### src/rtl/ins_fetch_pkg.sv
// Shared fetch-stage types: widths, default words, FSM state codes.
// Imported by ins_fetch and ifid_reg.
package ins_fetch_pkg;

  localparam int ADDR_W = 8;
  localparam int WORD_W = 32;

  localparam logic [WORD_W-1:0] NOP_DEF  = 32'h0000_0000;
  localparam logic [WORD_W-1:0] HALT_DEF = 32'hFFFF_FFFF;

  localparam logic [1:0] BOOT = 2'd0;
  localparam logic [1:0] RUN  = 2'd1;
  localparam logic [1:0] HOLD = 2'd2;
  localparam logic [1:0] HALT = 2'd3;

endpackage

### src/rtl/ifid_reg.sv
// IF/ID pipeline register: ins, pc4, valid with hold and squash.
// Ports: clk, rst_n, hold, squash, insIn/pc4In/validIn -> ins/pc4/valid.
module ifid_reg
  import ins_fetch_pkg::*;
#(
  parameter logic [WORD_W-1:0] NOP_WORD = NOP_DEF
) (
  input  logic              clk,
  input  logic              rst_n,
  input  logic              hold,
  input  logic              squash,
  input  logic [WORD_W-1:0] insIn,
  input  logic [ADDR_W-1:0] pc4In,
  input  logic              validIn,
  output logic [WORD_W-1:0] ins,
  output logic [ADDR_W-1:0] pc4,
  output logic              valid
);

  // squash wins over hold; pc4 is left as-is on a bubble
  always_ff @(posedge clk or negedge rst_n) begin
    if (!rst_n) begin
      ins   <= NOP_WORD;
      pc4   <= '0;
      valid <= 1'b0;
    end else if (squash) begin
      ins   <= NOP_WORD;
      valid <= 1'b0;
    end else if (!hold) begin
      ins   <= insIn;
      pc4   <= pc4In;
      valid <= validIn;
    end
  end

endmodule

### src/rtl/ins_fetch.sv
// Instruction fetch stage: PC, BOOT/RUN/HOLD/HALT FSM, IF/ID register.
// Ports: redirects (br/jmp), stall, pc_out/ins_in memory, ifid_*, halted.
module ins_fetch
  import ins_fetch_pkg::*;
#(
  parameter logic [ADDR_W-1:0] RESET_PC  = 8'h00,
  parameter logic [WORD_W-1:0] NOP_WORD  = NOP_DEF,
  parameter logic [WORD_W-1:0] HALT_WORD = HALT_DEF
) (
  input  logic              clk,
  input  logic              rst_n,
  input  logic              stall,
  input  logic              br_taken,
  input  logic [ADDR_W-1:0] br_target,
  input  logic              jmp,
  input  logic [ADDR_W-1:0] jmp_target,
  output logic [ADDR_W-1:0] pc_out,
  input  logic [WORD_W-1:0] ins_in,
  output logic [WORD_W-1:0] ifid_ins,
  output logic [ADDR_W-1:0] ifid_pc4,
  output logic              ifid_valid,
  output logic              halted
);

  logic [1:0]        state;
  logic [1:0]        stateNxt;
  logic [ADDR_W-1:0] pc;
  logic [ADDR_W-1:0] pcNxt;
  logic [ADDR_W-1:0] pcPlus4;
  logic [ADDR_W-1:0] target;
  logic              redirect;
  logic              hold;
  logic              squash;
  logic              validIn;

  assign pcPlus4  = pc + 8'd4;
  assign redirect = br_taken | jmp;
  assign target   = (br_taken ? br_target : jmp_target)
                  & 8'hFC;

  // ins_in is only looked at on a real capture,
  // so X on it elsewhere never reaches state
  always_comb begin
    stateNxt = state;
    pcNxt    = pc;
    hold     = 1'b1;
    squash   = 1'b0;
    validIn  = 1'b0;
    unique case (state)
      BOOT: stateNxt = RUN;
      HALT: stateNxt = HALT;
      RUN, HOLD: begin
        if (redirect) begin
          pcNxt    = target;
          squash   = 1'b1;
          stateNxt = RUN;
        end else if (stall) begin
          stateNxt = HOLD;
        end else begin
          hold = 1'b0;
          if (ins_in == HALT_WORD) begin
            stateNxt = HALT;
          end else begin
            validIn  = 1'b1;
            pcNxt    = pcPlus4;
            stateNxt = RUN;
          end
        end
      end
      default: stateNxt = BOOT;
    endcase
  end

  always_ff @(posedge clk or negedge rst_n) begin
    if (!rst_n) begin
      state <= BOOT;
      pc    <= RESET_PC;
    end else begin
      state <= stateNxt;
      pc    <= pcNxt;
    end
  end

  ifid_reg #(
    .NOP_WORD(NOP_WORD)
  ) u_ifid (
    .clk    (clk),
    .rst_n  (rst_n),
    .hold   (hold),
    .squash (squash),
    .insIn  (ins_in),
    .pc4In  (pcPlus4),
    .validIn(validIn),
    .ins    (ifid_ins),
    .pc4    (ifid_pc4),
    .valid  (ifid_valid)
  );

  assign pc_out = pc;
  assign halted = (state == HALT);

endmodule

### config.mk
export PLATFORM = asap7
export DESIGN_NAME = ins_fetch
export DESIGN_NICKNAME = d
export VERILOG_FILES = /design/src/rtl/ins_fetch_pkg.sv /design/src/rtl/ifid_reg.sv /design/src/rtl/ins_fetch.sv
export SDC_FILE = /design/constraint.sdc
export NUM_CORES = 1
export LEC_CHECK = 0
export ABC_AREA = 1
export BUFFER_PORTS_ARGS = -buffer_cell BUFx2_ASAP7_75t_R
export CAP_MARGIN = 10
export CORE_MARGIN = 1.2
export CORE_UTILIZATION = 30
export CORNER = WC
export DETAILED_ROUTE_END_ITERATION = 8
export SLEW_MARGIN = 20
export SYNTH_ARGS = -nofsm -noshare
export SYNTH_HDL_FRONTEND = slang
export SYNTH_SLANG_ARGS = --single-unit
### constraint.sdc
# times in ps, capacitances in fF
create_clock -name clk -period 1070 [get_ports clk]
set_input_delay 107 -clock clk [delete_from_list [all_inputs] [get_ports clk]]
set_output_delay 107 -clock clk [all_outputs]
set_load 3 [all_outputs]
==> reports/qor.csv, run 1 <==
stage;metric;value;unit
final_layout;area_delta_synth_final;21.0;%
floorplan;rows;41;
sta;finalHoldViolations;0;
logic_synthesis;yosys_warnings;1;
critical_path;endpoint;pc_out[2];
sta;tns;0;ps
sta;hold_slack;32.3;ps
critical_path;required;963;ps
detailed_routing;wl_m4;88;um
logic_synthesis;yosysSeqAreaShare;45.2;%
detailed_routing;dr.pass1.iters;4;
cts;cts_resized;0;
critical_path;timing.rr.start;state[1];
floorplan;die_w;13.9;um
critical_path;cp_slowest_stage_delay;126;ps
detailed_routing;wl;880;um
logic_synthesis;synth_top_area_share;45.2;%
sta;skew;5.60;ps
cts;cts.clk_slew.worst_paths;41;ps
floorplan;die_area;192;um2
logic_synthesis;synthXorXnorAreaFrac;2.44;%
detailed_routing;drcViolationCount;0;
power_and_ir_drop;seq_power_share;35.3;%
global_routing;grt_max_degree;37;
critical_path;worstPathMaxFanout;4;
cts;cts_tree;done;
place;dp_hpwl;665;um
critical_path;critPathLaunchType;flip-flop;
floorplan;ioPinCount;103;
logic_synthesis;yosys.area_share.simple;17.9;%
critical_path;arrival;297;ps
logic_synthesis;ys_async_sr_fraction;100;%
logic_synthesis;synth.area.top_cells;DFFASRHQNx1 45%, AO32x1 9.8%, NAND2x1 9.3%;
place;port_buffers;94;
detailed_routing;vias;2845;
floorplan;initial_core_util;31.2;%
sta;drv_slew;0;
detailed_routing;drt-initial-drc-count;52;
sta;tightest_slew;197;ps
logic_synthesis;synth_commonest_cells;48 x INVx1, 47 x DFFASRHQNx1, 42 x NAND2x1, 33 x AO32x1, 32 x BUFx3;
cts;clk_latency;84;ps
detailed_routing;wl_m3;402;um
cts;cts_made_buffers;5;
global_routing;grt_usage;5.57;%
detailed_routing;viasPerCell;5.88;
cts;postCtsHoldBufs;0;
critical_path;cpMaxStageDelayCell;DFFASRHQNx1;
critical_path;regToRegSetupSlack;687;ps
critical_path;worstSetupPathType;reg -> out;
logic_synthesis;synth_comb_area_leader;simple AND/OR/NAND/NOR gates;
sta;setup_viol;0;
power_and_ir_drop;worst_ir_drop_vdd;0.000665;V
final_layout;n_fill_cell;673;
detailed_routing;wl_per_cell;1.82;um
critical_path;crit_start;pc_out[2];
run;maxCapViolations;0;
floorplan;core-area;126;um2
power_and_ir_drop;leakagePower;422;nW
critical_path;r2r-end;u_ifid.ins[1];
power_and_ir_drop;pwr-share-clk;15.2;%
final_layout;antennaDiodeCount;0;
power_and_ir_drop;p_per_area;3110;nW/um2
cts;clock-sinks;47;
final_layout;fin_util;37.8;%
logic_synthesis;syn_area;39.4;um2
logic_synthesis;yosys_register_bits;47;
cts;cts.path.max_buffers;2;
status;status;complete, no violations;
logic_synthesis;synthesis.instances;297;
logic_synthesis;syn_area_per_cell;0.133;um2
power_and_ir_drop;switching_share;43.6;%
logic_synthesis;synthFlopType;DFFASRHQNx1;
power_and_ir_drop;power.internal;0.0831;mW
logic_synthesis;synthAdderAreaFrac;0;%
floorplan;fp.dieH;13.9;um
global_routing;first_global_vias;2739;
detailed_routing;ant_nets;0;
power_and_ir_drop;switchingPower;0.0645;mW
final_layout;fin_nets;454;
final_layout;drive_gt1_share;32.1;%
cts;ctsHtreeMaxLevel;2;
global_routing;overflow;0;
cts;cts_setup_buffers;0;
critical_path;crit_path_end_kind;output pin;
critical_path;path_cells;INVx2 > BUFx2;
worst_hold_path;hp-class;in -> reg;
logic_synthesis;synth_cell_types;23;
global_routing;grt_pass1_wl;1380;um
logic_synthesis;netlist.top_cell.by_area;DFFASRHQNx1;
sta;slew_headroom;38.4;%
logic_synthesis;synth.most_common_cell;INVx1;
cts;cts-root-buf;BUFx4;
logic_synthesis;synth_compound_area_share;17.2;%
sta;finalCriticalPeriod;404;ps
place;gp_congestion;0.537;
sta;rsz0062_at_grt;false;
detailed_routing;wl_m2;319;um
power_and_ir_drop;p_comb_share;49.5;%
critical_path;rr_worst_depth;4;
sta;fmax;2.48;GHz
sta;post-route-period-util;37.8;%
cells by family (layout without fill, tap and decap cells):
family                 count (synthesis)  in the layout
buffers and inverters                101            157
AND/OR/NAND/NOR                       79             79
AO/OA/AOI/OAI                         62             62
other                                  2             51
flip-flops                            47             47
XOR/XNOR                               6              6
state kept, by name (all words and copies together) (netlist names):
register	cells
u_ifid.valid	1
u_ifid.pc4	6
pc_out	6
u_ifid.ins	32
state	2
critical path, delay by kind of cell (launching register included):
kind     cells  cell delay (ps)
flops        1              126
buf+inv      2               88
routing by layer:
layer | share of wire [%] | global-route usage, % | vias up
M2 | 36 | 11.3 | 1512
M4 | 10 | 2.74 | 64
M5 | 7.8 | 2.99 | 0
M6 | 0 | 0 | 0
M3 | 46 | 10.6 | 193
M1 | - | - | 1076
M7 | 0 | 0 | -
worst min path at each step:
stage,from,end,slack [ps],depth (start not counted)
floorplan,rst_n,pc_out[2],79,0
global placement,u_ifid.ins[24],u_ifid.ins[24],98,2
detailed placement,u_ifid.ins[8],u_ifid.ins[8],99,2
CTS,stall,state[0],30,2
global route,stall,state[0],27,2
finish,stall,state[0],32,2
power groups by stage:
stage	Clock (mW)	Sequential [mW]	Combinational, mW
floorplan	0	0.0528	0.0640
detailed placement	0	0.0536	0.0738
global route	0.0245	0.0530	0.0776
CTS	0.0235	0.0525	0.0741
global placement	0	0.0534	0.0735
finish	0.0225	0.0523	0.0732
stage by stage:
step	power (mW)	cells	cell area [um2]	setup slack, ps
after floorplan	0.117	346	41.6	702
after global placement	0.127	476	46.7	602
after detailed placement	0.127	476	46.7	598
after CTS	0.150	484	47.7	662
after global routing	0.155	484	47.7	651
final	0.148	484	47.7	666
area by class of cell:
| type | instances | area [um2] | area share (%) |
|---|---|---|---|
| Sequential cell | 47 | 17.8 | 37.4 |
| Multi-Input combinational cell | 147 | 14.8 | 31.0 |
| Timing Repair Buffer | 96 | 7.00 | 14.7 |
| Inverter | 53 | 2.46 | 5.17 |
| Tap cell | 82 | 2.39 | 5.02 |
| Tie cell | 51 | 2.23 | 4.68 |
| Clock buffer | 5 | 0.510 | 1.07 |
| Clock inverter | 3 | 0.481 | 1.01 |
cell usage in the layout (no fill, tap or decap), types with 2 or more instances in the layout:
master / synthesis / layout
AND2x2: 10 / 10
AO21x1: 15 / 15
AO32x1: 33 / 33
AOI21x1: 4 / 4
BUFx2: 12 / 96
BUFx4: 0 / 5
DFFASRHQNx1: 47 / 47
INVx1: 48 / 48
INVx2: 2 / 2
INVx3: 1 / 2
INVx4: 2 / 3
NAND2x1: 42 / 42
NOR2x1: 24 / 24
OA211x2: 2 / 2
OAI21x1: 7 / 7
TIEHIx1: 1 / 47
TIELOx1: 1 / 4
XOR2x2: 6 / 6
(Power assumes the default switching activity.)
==> run 2, diff against run 1 <==
clock period = 400 ps   (was 1070 ps; I/O delays follow)
==> reports/qor.csv, run 2 (synthesis results as in run 1) <==
stage;metric;value;unit;change
cts;cts_made_buffers;5;;unchanged
floorplan;initial_core_util;31.2;%;unchanged
critical_path;timing.rr.start;state[0];;was state[1]
worst_hold_path;hp-start;ins_in[13];;was stall
power_and_ir_drop;worst_ir_drop_vdd;0.00197;V;was 0.000665 V
sta;finalHoldViolations;0;;unchanged
sta;skew;4.51;ps;was 5.60 ps
floorplan;die_area;192;um2;unchanged
critical_path;required;457;ps;was 963 ps
detailed_routing;vias;3017;;was 2845
detailed_routing;viasPerCell;5.77;;was 5.88
sta;slew_headroom;44.9;%;was 38.4%
final_layout;drive_gt1_share;38.1;%;was 32.1%
final_layout;fin_nets;493;;was 454
power_and_ir_drop;leakagePower;465;nW;was 422 nW
critical_path;arrival;435;ps;was 297 ps
final_layout;area_delta_synth_final;28.2;%;was 21.0%
critical_path;critPathLaunchType;flip-flop;;unchanged
detailed_routing;wl;891;um;was 880 um
place;dpl.cell_count;479;;was 476
sta;tightest_slew;176;ps;was 197 ps
final_layout;antennaDiodeCount;0;;unchanged
sta;drv_slew;0;;unchanged
cts;cts_setup_buffers;0;;unchanged
final_layout;top_register;u_ifid.ins;;unchanged
worst_hold_path;worstHoldPathCells;3;;was 2
cts;clock-sinks;47;;unchanged
floorplan;die_w;13.9;um;unchanged
final_layout;mostFrequentLayoutCells;133 x BUFx2, 48 x INVx1, 47 x DFFASRHQNx1, 47 x TIEHIx1, 42 x NAND2x1;;was 96 x BUFx2, 48 x INVx1, 47 x DFFASRHQNx1, 47 x TIEHIx1, 42 x NAND2x1
detailed_routing;dr.pass1.iters;4;;unchanged
sta;post-route-period-util;94.6;%;
floorplan;rows;41;;unchanged
global_routing;grt_pass1_wl;1430;um;was 1380 um
critical_path;rr_worst_depth;3;;was 4
detailed_routing;ant_nets;0;;unchanged
cts;clk_latency;83;ps;was 84 ps
run;maxCapViolations;0;;unchanged
critical_path;worstPathMaxFanout;34;;was 4
status;status;complete, no violations;;unchanged
critical_path;worstSetupPathType;reg -> reg;;was reg -> out
critical_path;r2r-end;u_ifid.ins[23];;was u_ifid.ins[1]
sta;finalCriticalPeriod;379;ps;
sta;rsz0062_at_grt;false;;unchanged
sta;fmax;2.64;GHz;
power_and_ir_drop;p_per_area;8070;nW/um2;was 3110 nW/um2
cts;cts-root-buf;BUFx4;;unchanged
cts;cts_tree;done;;unchanged
cts;ctsHtreeMaxLevel;2;;unchanged
sta;setup_viol;0;;unchanged
final_layout;final_cells;523;;was 484
final_layout;layout_commonest_cell;BUFx2;;unchanged
worst_hold_path;hp-class;in -> reg;;unchanged
critical_path;crit_path_end_kind;flip-flop;;was output pin
final_layout;largest_reg_flops;32;;unchanged
place;gp_congestion;0.537;;about the same
critical_path;regToRegSetupSlack;21;ps;was 687 ps
global_routing;overflow;0;;unchanged
floorplan;fp.dieH;13.9;um;unchanged
place;dp_hpwl;673;um;was 665 um
floorplan;core-area;126;um2;unchanged
floorplan;ioPinCount;103;;unchanged
worst_hold_path;hold_path_end;u_ifid.ins[13];;was state[0]
detailed_routing;drt-initial-drc-count;73;;was 52
cts;cts.path.max_buffers;2;;unchanged
detailed_routing;wl_per_cell;1.70;um;was 1.82 um
place;port_buffers;94;;unchanged
cts;cts.clk_slew.worst_paths;43;ps;was 41 ps
global_routing;first_global_vias;3009;;was 2739
sta;tns;0;ps;unchanged
detailed_routing;drcViolationCount;0;;unchanged
global_routing;grt_max_degree;35;;was 37
global_routing;grt_usage;5.73;%;was 5.57%
## run 2: stage by stage
stage	setup slack [ps]	utilization (%)	hold WS, ps	area, um2	power (mW)
after CTS	23.2	40.1	9.35	50.5	0.413
after global routing	12.2	40.1	8.00	50.5	0.427
after floorplan	42.0	-	11.8	41.6	0.312
after global placement	32.4	37.3	60.6	47.0	0.343
final	21.5	40.1	11.3	50.5	0.408
after detailed placement	27.1	37.3	60.8	47.0	0.344
## run 2: power breakdown
group	internal, mW	total, mW	switching [mW]
clock network	0.0267	0.0640	0.0373
registers	0.125	0.140	0.0143
logic	0.0824	0.204	0.121
total	0.235	0.408	0.173
## run 2: routing by layer
layer	wire (um)	up-vias	track usage (%)
M1	-	1154	-
M2	330	1602	11.9
M3	416	196	11.3
M4	80	65	2.37
M5	64	0	2.65
M6	0	0	0
M7	0	-	0
## run 2: area by class of cell
class                           count  area, um2
Clock buffer                        6      0.685
Clock inverter                      2      0.190
Fill cell                         666       75.6
Inverter                           53       2.46
Multi-Input combinational cell    147       14.8
Sequential cell                    47       17.8
Tap cell                           82       2.39
Tie cell                           51       2.23
Timing Repair Buffer              135       9.96
## run 2: repair_timing
action,4_1_cts,5_1_grt
resized for setup,0,0
hold buffers,36,0
hold endpoints to repair,52,0
## run 2: how the worst max path moves through the flow
stage,start,depth (start not counted),end
6_report,state[0],3,u_ifid.ins[23]
2_1_floorplan,state[0],6,u_ifid.ins[10]
5_1_grt,state[1],3,u_ifid.ins[12]
3_5_place_dp,state[0],3,u_ifid.ins[5]
3_3_place_gp,state[0],3,u_ifid.ins[5]
4_1_cts,state[0],3,u_ifid.ins[5]
## run 2: critical path, stage by stage (launching register included)
cell and delay [ps]:
DFFASRHQNx1 108, XOR2x2 73, AND2x2 105, AO32x1 59
==> run 3, diff against run 2 <==
CELL_PAD_IN_SITES_DETAIL_PLACEMENT = 2   (was not set)
CELL_PAD_IN_SITES_GLOBAL_PLACEMENT = 2   (was not set)
CORE_ASPECT_RATIO = 0.75   (was not set)
PLACE_DENSITY_LB_ADDON = 0.1   (was not set)
TNS_END_PERCENT = 30   (was not set)
==> reports/qor.csv, run 3 (synthesis results as in run 1) <==
stage;metric;value;unit;change
critical_path;r2r-end;u_ifid.ins[13];;was u_ifid.ins[23]
detailed_routing;wl;1040;um;was 891 um
floorplan;rows;36;;was 41
sta;fmax;2.61;GHz;was 2.64 GHz
global_routing;overflow;0;;unchanged
floorplan;die_w;15.6;um;was 13.9 um
sta;post-route-period-util;95.7;%;was 94.6%
critical_path;timing.rr.start;state[1];;was state[0]
detailed_routing;dr.pass1.iters;3;;was 4
critical_path;required;456;ps;was 457 ps
place;dp_hpwl;761;um;was 673 um
floorplan;ioPinCount;103;;unchanged
global_routing;first_global_vias;3191;;was 3009
final_layout;layout_commonest_cell;BUFx2;;unchanged
sta;drv_slew;0;;unchanged
final_layout;final_cells;513;;was 523
final_layout;multi_input_area;14.9;um2;was 14.8 um2
cts;cts_resized;0;;unchanged
critical_path;path_cells;XOR2x2 > INVx4 > AO21x1 > AO32x1;;was XOR2x2 > AND2x2 > AO32x1
detailed_routing;viasPerCell;5.92;;was 5.77
detailed_routing;wl_per_cell;2.02;um;was 1.70 um
detailed_routing;ant_nets;0;;unchanged
critical_path;endpoint;u_ifid.ins[13];;was u_ifid.ins[23]
global_routing;grt_max_degree;34;;was 35
critical_path;crit_start;state[1];;was state[0]
sta;skew;5.39;ps;was 4.51 ps
critical_path;worstSetupPathType;reg -> reg;;unchanged
detailed_routing;drt-initial-drc-count;110;;was 73
sta;rsz0062_at_grt;false;;unchanged
status;status;complete, no violations;;unchanged
cts;ctsHtreeMaxLevel;2;;unchanged
sta;slew_headroom;44.3;%;was 44.9%
cts;cts.clk_slew.worst_paths;39;ps;was 43 ps
detailed_routing;drcViolationCount;0;;unchanged
floorplan;initial_core_util;30.8;%;was 31.2%
place;gp_congestion;0.543;;was 0.537
cts;cts.path.max_buffers;2;;unchanged
critical_path;rr_worst_depth;4;;was 3
critical_path;regToRegSetupSlack;17;ps;was 21 ps
detailed_routing;vias;3039;;was 3017
critical_path;crit_path_end_kind;flip-flop;;unchanged
power_and_ir_drop;leakagePower;474;nW;was 465 nW
cts;cts-root-buf;BUFx4;;unchanged
run;maxCapViolations;0;;unchanged
final_layout;top_register;u_ifid.ins;;unchanged
sta;tns;0;ps;unchanged
floorplan;die_area;193;um2;was 192 um2
cts;clk_latency;83;ps;about the same
critical_path;critPathLaunchType;flip-flop;;unchanged
cts;cts_made_buffers;5;;unchanged
final_layout;largest_reg_flops;32;;unchanged
power_and_ir_drop;worst_ir_drop_vdd;0.00170;V;was 0.00197 V
final_layout;n_fill_cell;849;;was 666
place;port_buffers;94;;unchanged
cts;clock-sinks;47;;unchanged
sta;setup_viol;0;;unchanged
critical_path;arrival;439;ps;was 435 ps
sta;tightest_slew;178;ps;was 176 ps
place;dpl.cell_count;470;;was 479
power_and_ir_drop;p_per_area;8210;nW/um2;was 8070 nW/um2
final_layout;mostFrequentLayoutCells;132 x BUFx2, 47 x INVx1, 47 x DFFASRHQNx1, 47 x TIEHIx1, 42 x NAND2x1;;was 133 x BUFx2, 48 x INVx1, 47 x DFFASRHQNx1, 47 x TIEHIx1, 42 x NAND2x1
final_layout;antennaDiodeCount;0;;unchanged
critical_path;cp_slowest_stage_delay;107;ps;was 108 ps
critical_path;worstPathMaxFanout;16;;was 34
final_layout;area_delta_synth_final;28.0;%;was 28.2%
critical_path;cpMaxStageDelayCell;DFFASRHQNx1;;unchanged
cts;cts_tree;done;;unchanged
global_routing;grt_usage;6.65;%;was 5.73%
sta;finalCriticalPeriod;383;ps;was 379 ps
sta;finalHoldViolations;0;;unchanged
floorplan;fp.dieH;12.3;um;was 13.9 um
final_layout;regArea;17.8;um2;unchanged
global_routing;grt_pass1_wl;1610;um;was 1430 um
worst_hold_path;hp-class;in -> async;;was in -> reg
floorplan;core-area;128;um2;was 126 um2
final_layout;drive_gt1_share;38.1;%;unchanged
final_layout;fin_nets;494;;was 493
## run 3: cell types whose count changed in the layout (fill, tap and decap cells not counted)
cell,change
INVx2,+1
BUFx10,+1
BUFx6f,+2
INVx6,-1
INVx1,-1
BUFx5,-1
BUFx2,-1
INVx3,-1
AO21x1,+1
## run 3: where the power goes
group          total [mW]  switching (mW)  leakage [nW]  internal (mW)
Clock              0.0665          0.0340          15.8         0.0325
Sequential          0.140          0.0145          95.4          0.126
Combinational       0.208           0.125           363         0.0822
Total               0.414           0.174           474          0.240
## run 3: stage by stage
step / worst slack, ps / util [%] / cell area, um2 / hold slack (ps) / total power, mW
final: 17.4 / 39.4 / 50.4 / 2.01 / 0.414
after detailed placement: 13.3 / 36.6 / 46.9 / 63.3 / 0.347
after global routing: 8.80 / 39.4 / 50.4 / 3.86 / 0.435
after CTS: 9.35 / 39.3 / 50.4 / 2.26 / 0.417
after floorplan: 42.0 / - / 41.6 / 11.8 / 0.312
after global placement: 17.7 / 36.6 / 46.9 / 62.6 / 0.346
## run 3: worst max-delay path, delay by kind of cell (launching register included)
kind                   cells  cell delay, ps
XOR/XNOR                   1              63
buffers and inverters      1              32
AO/OA/AOI/OAI              2             151
flip-flops                 1             107
## run 3: layer usage
layer | vias up | GRT usage, % | wire [um]
M2 | 1646 | 15.1 | 436
M7 | - | 0 | 0
M5 | 0 | 2.21 | 53
M6 | 0 | 0 | 0
M3 | 176 | 12.4 | 454
M4 | 60 | 2.96 | 92
M1 | 1157 | - | -
## run 3: repair_timing
item	4_1_cts	5_1_grt
hold endpoints to repair	57	0
endpoints found under the setup margin	0	4
setup buffers	0	0
hold buffers	35	0
## run 3: worst min path at each step
stage	start	endpoint	slack, ps	cells past startpoint
global placement	stall	state[0]	63	2
global route	rst_n	u_ifid.ins[8]	4	2
detailed placement	stall	state[0]	63	2
floorplan	rst_n	pc_out[2]	12	0
finish	rst_n	u_ifid.ins[8]	2	2
CTS	rst_n	u_ifid.ins[8]	2	2
## run 3: cell type report
cell class	count	share of cell area, %
clock buffer	7	1.76
inverter	53	4.91
multi-input combinational	148	29.5
sequential	47	35.3
tap	72	4.16
tie	51	4.42
timing repair buffer	135	19.9
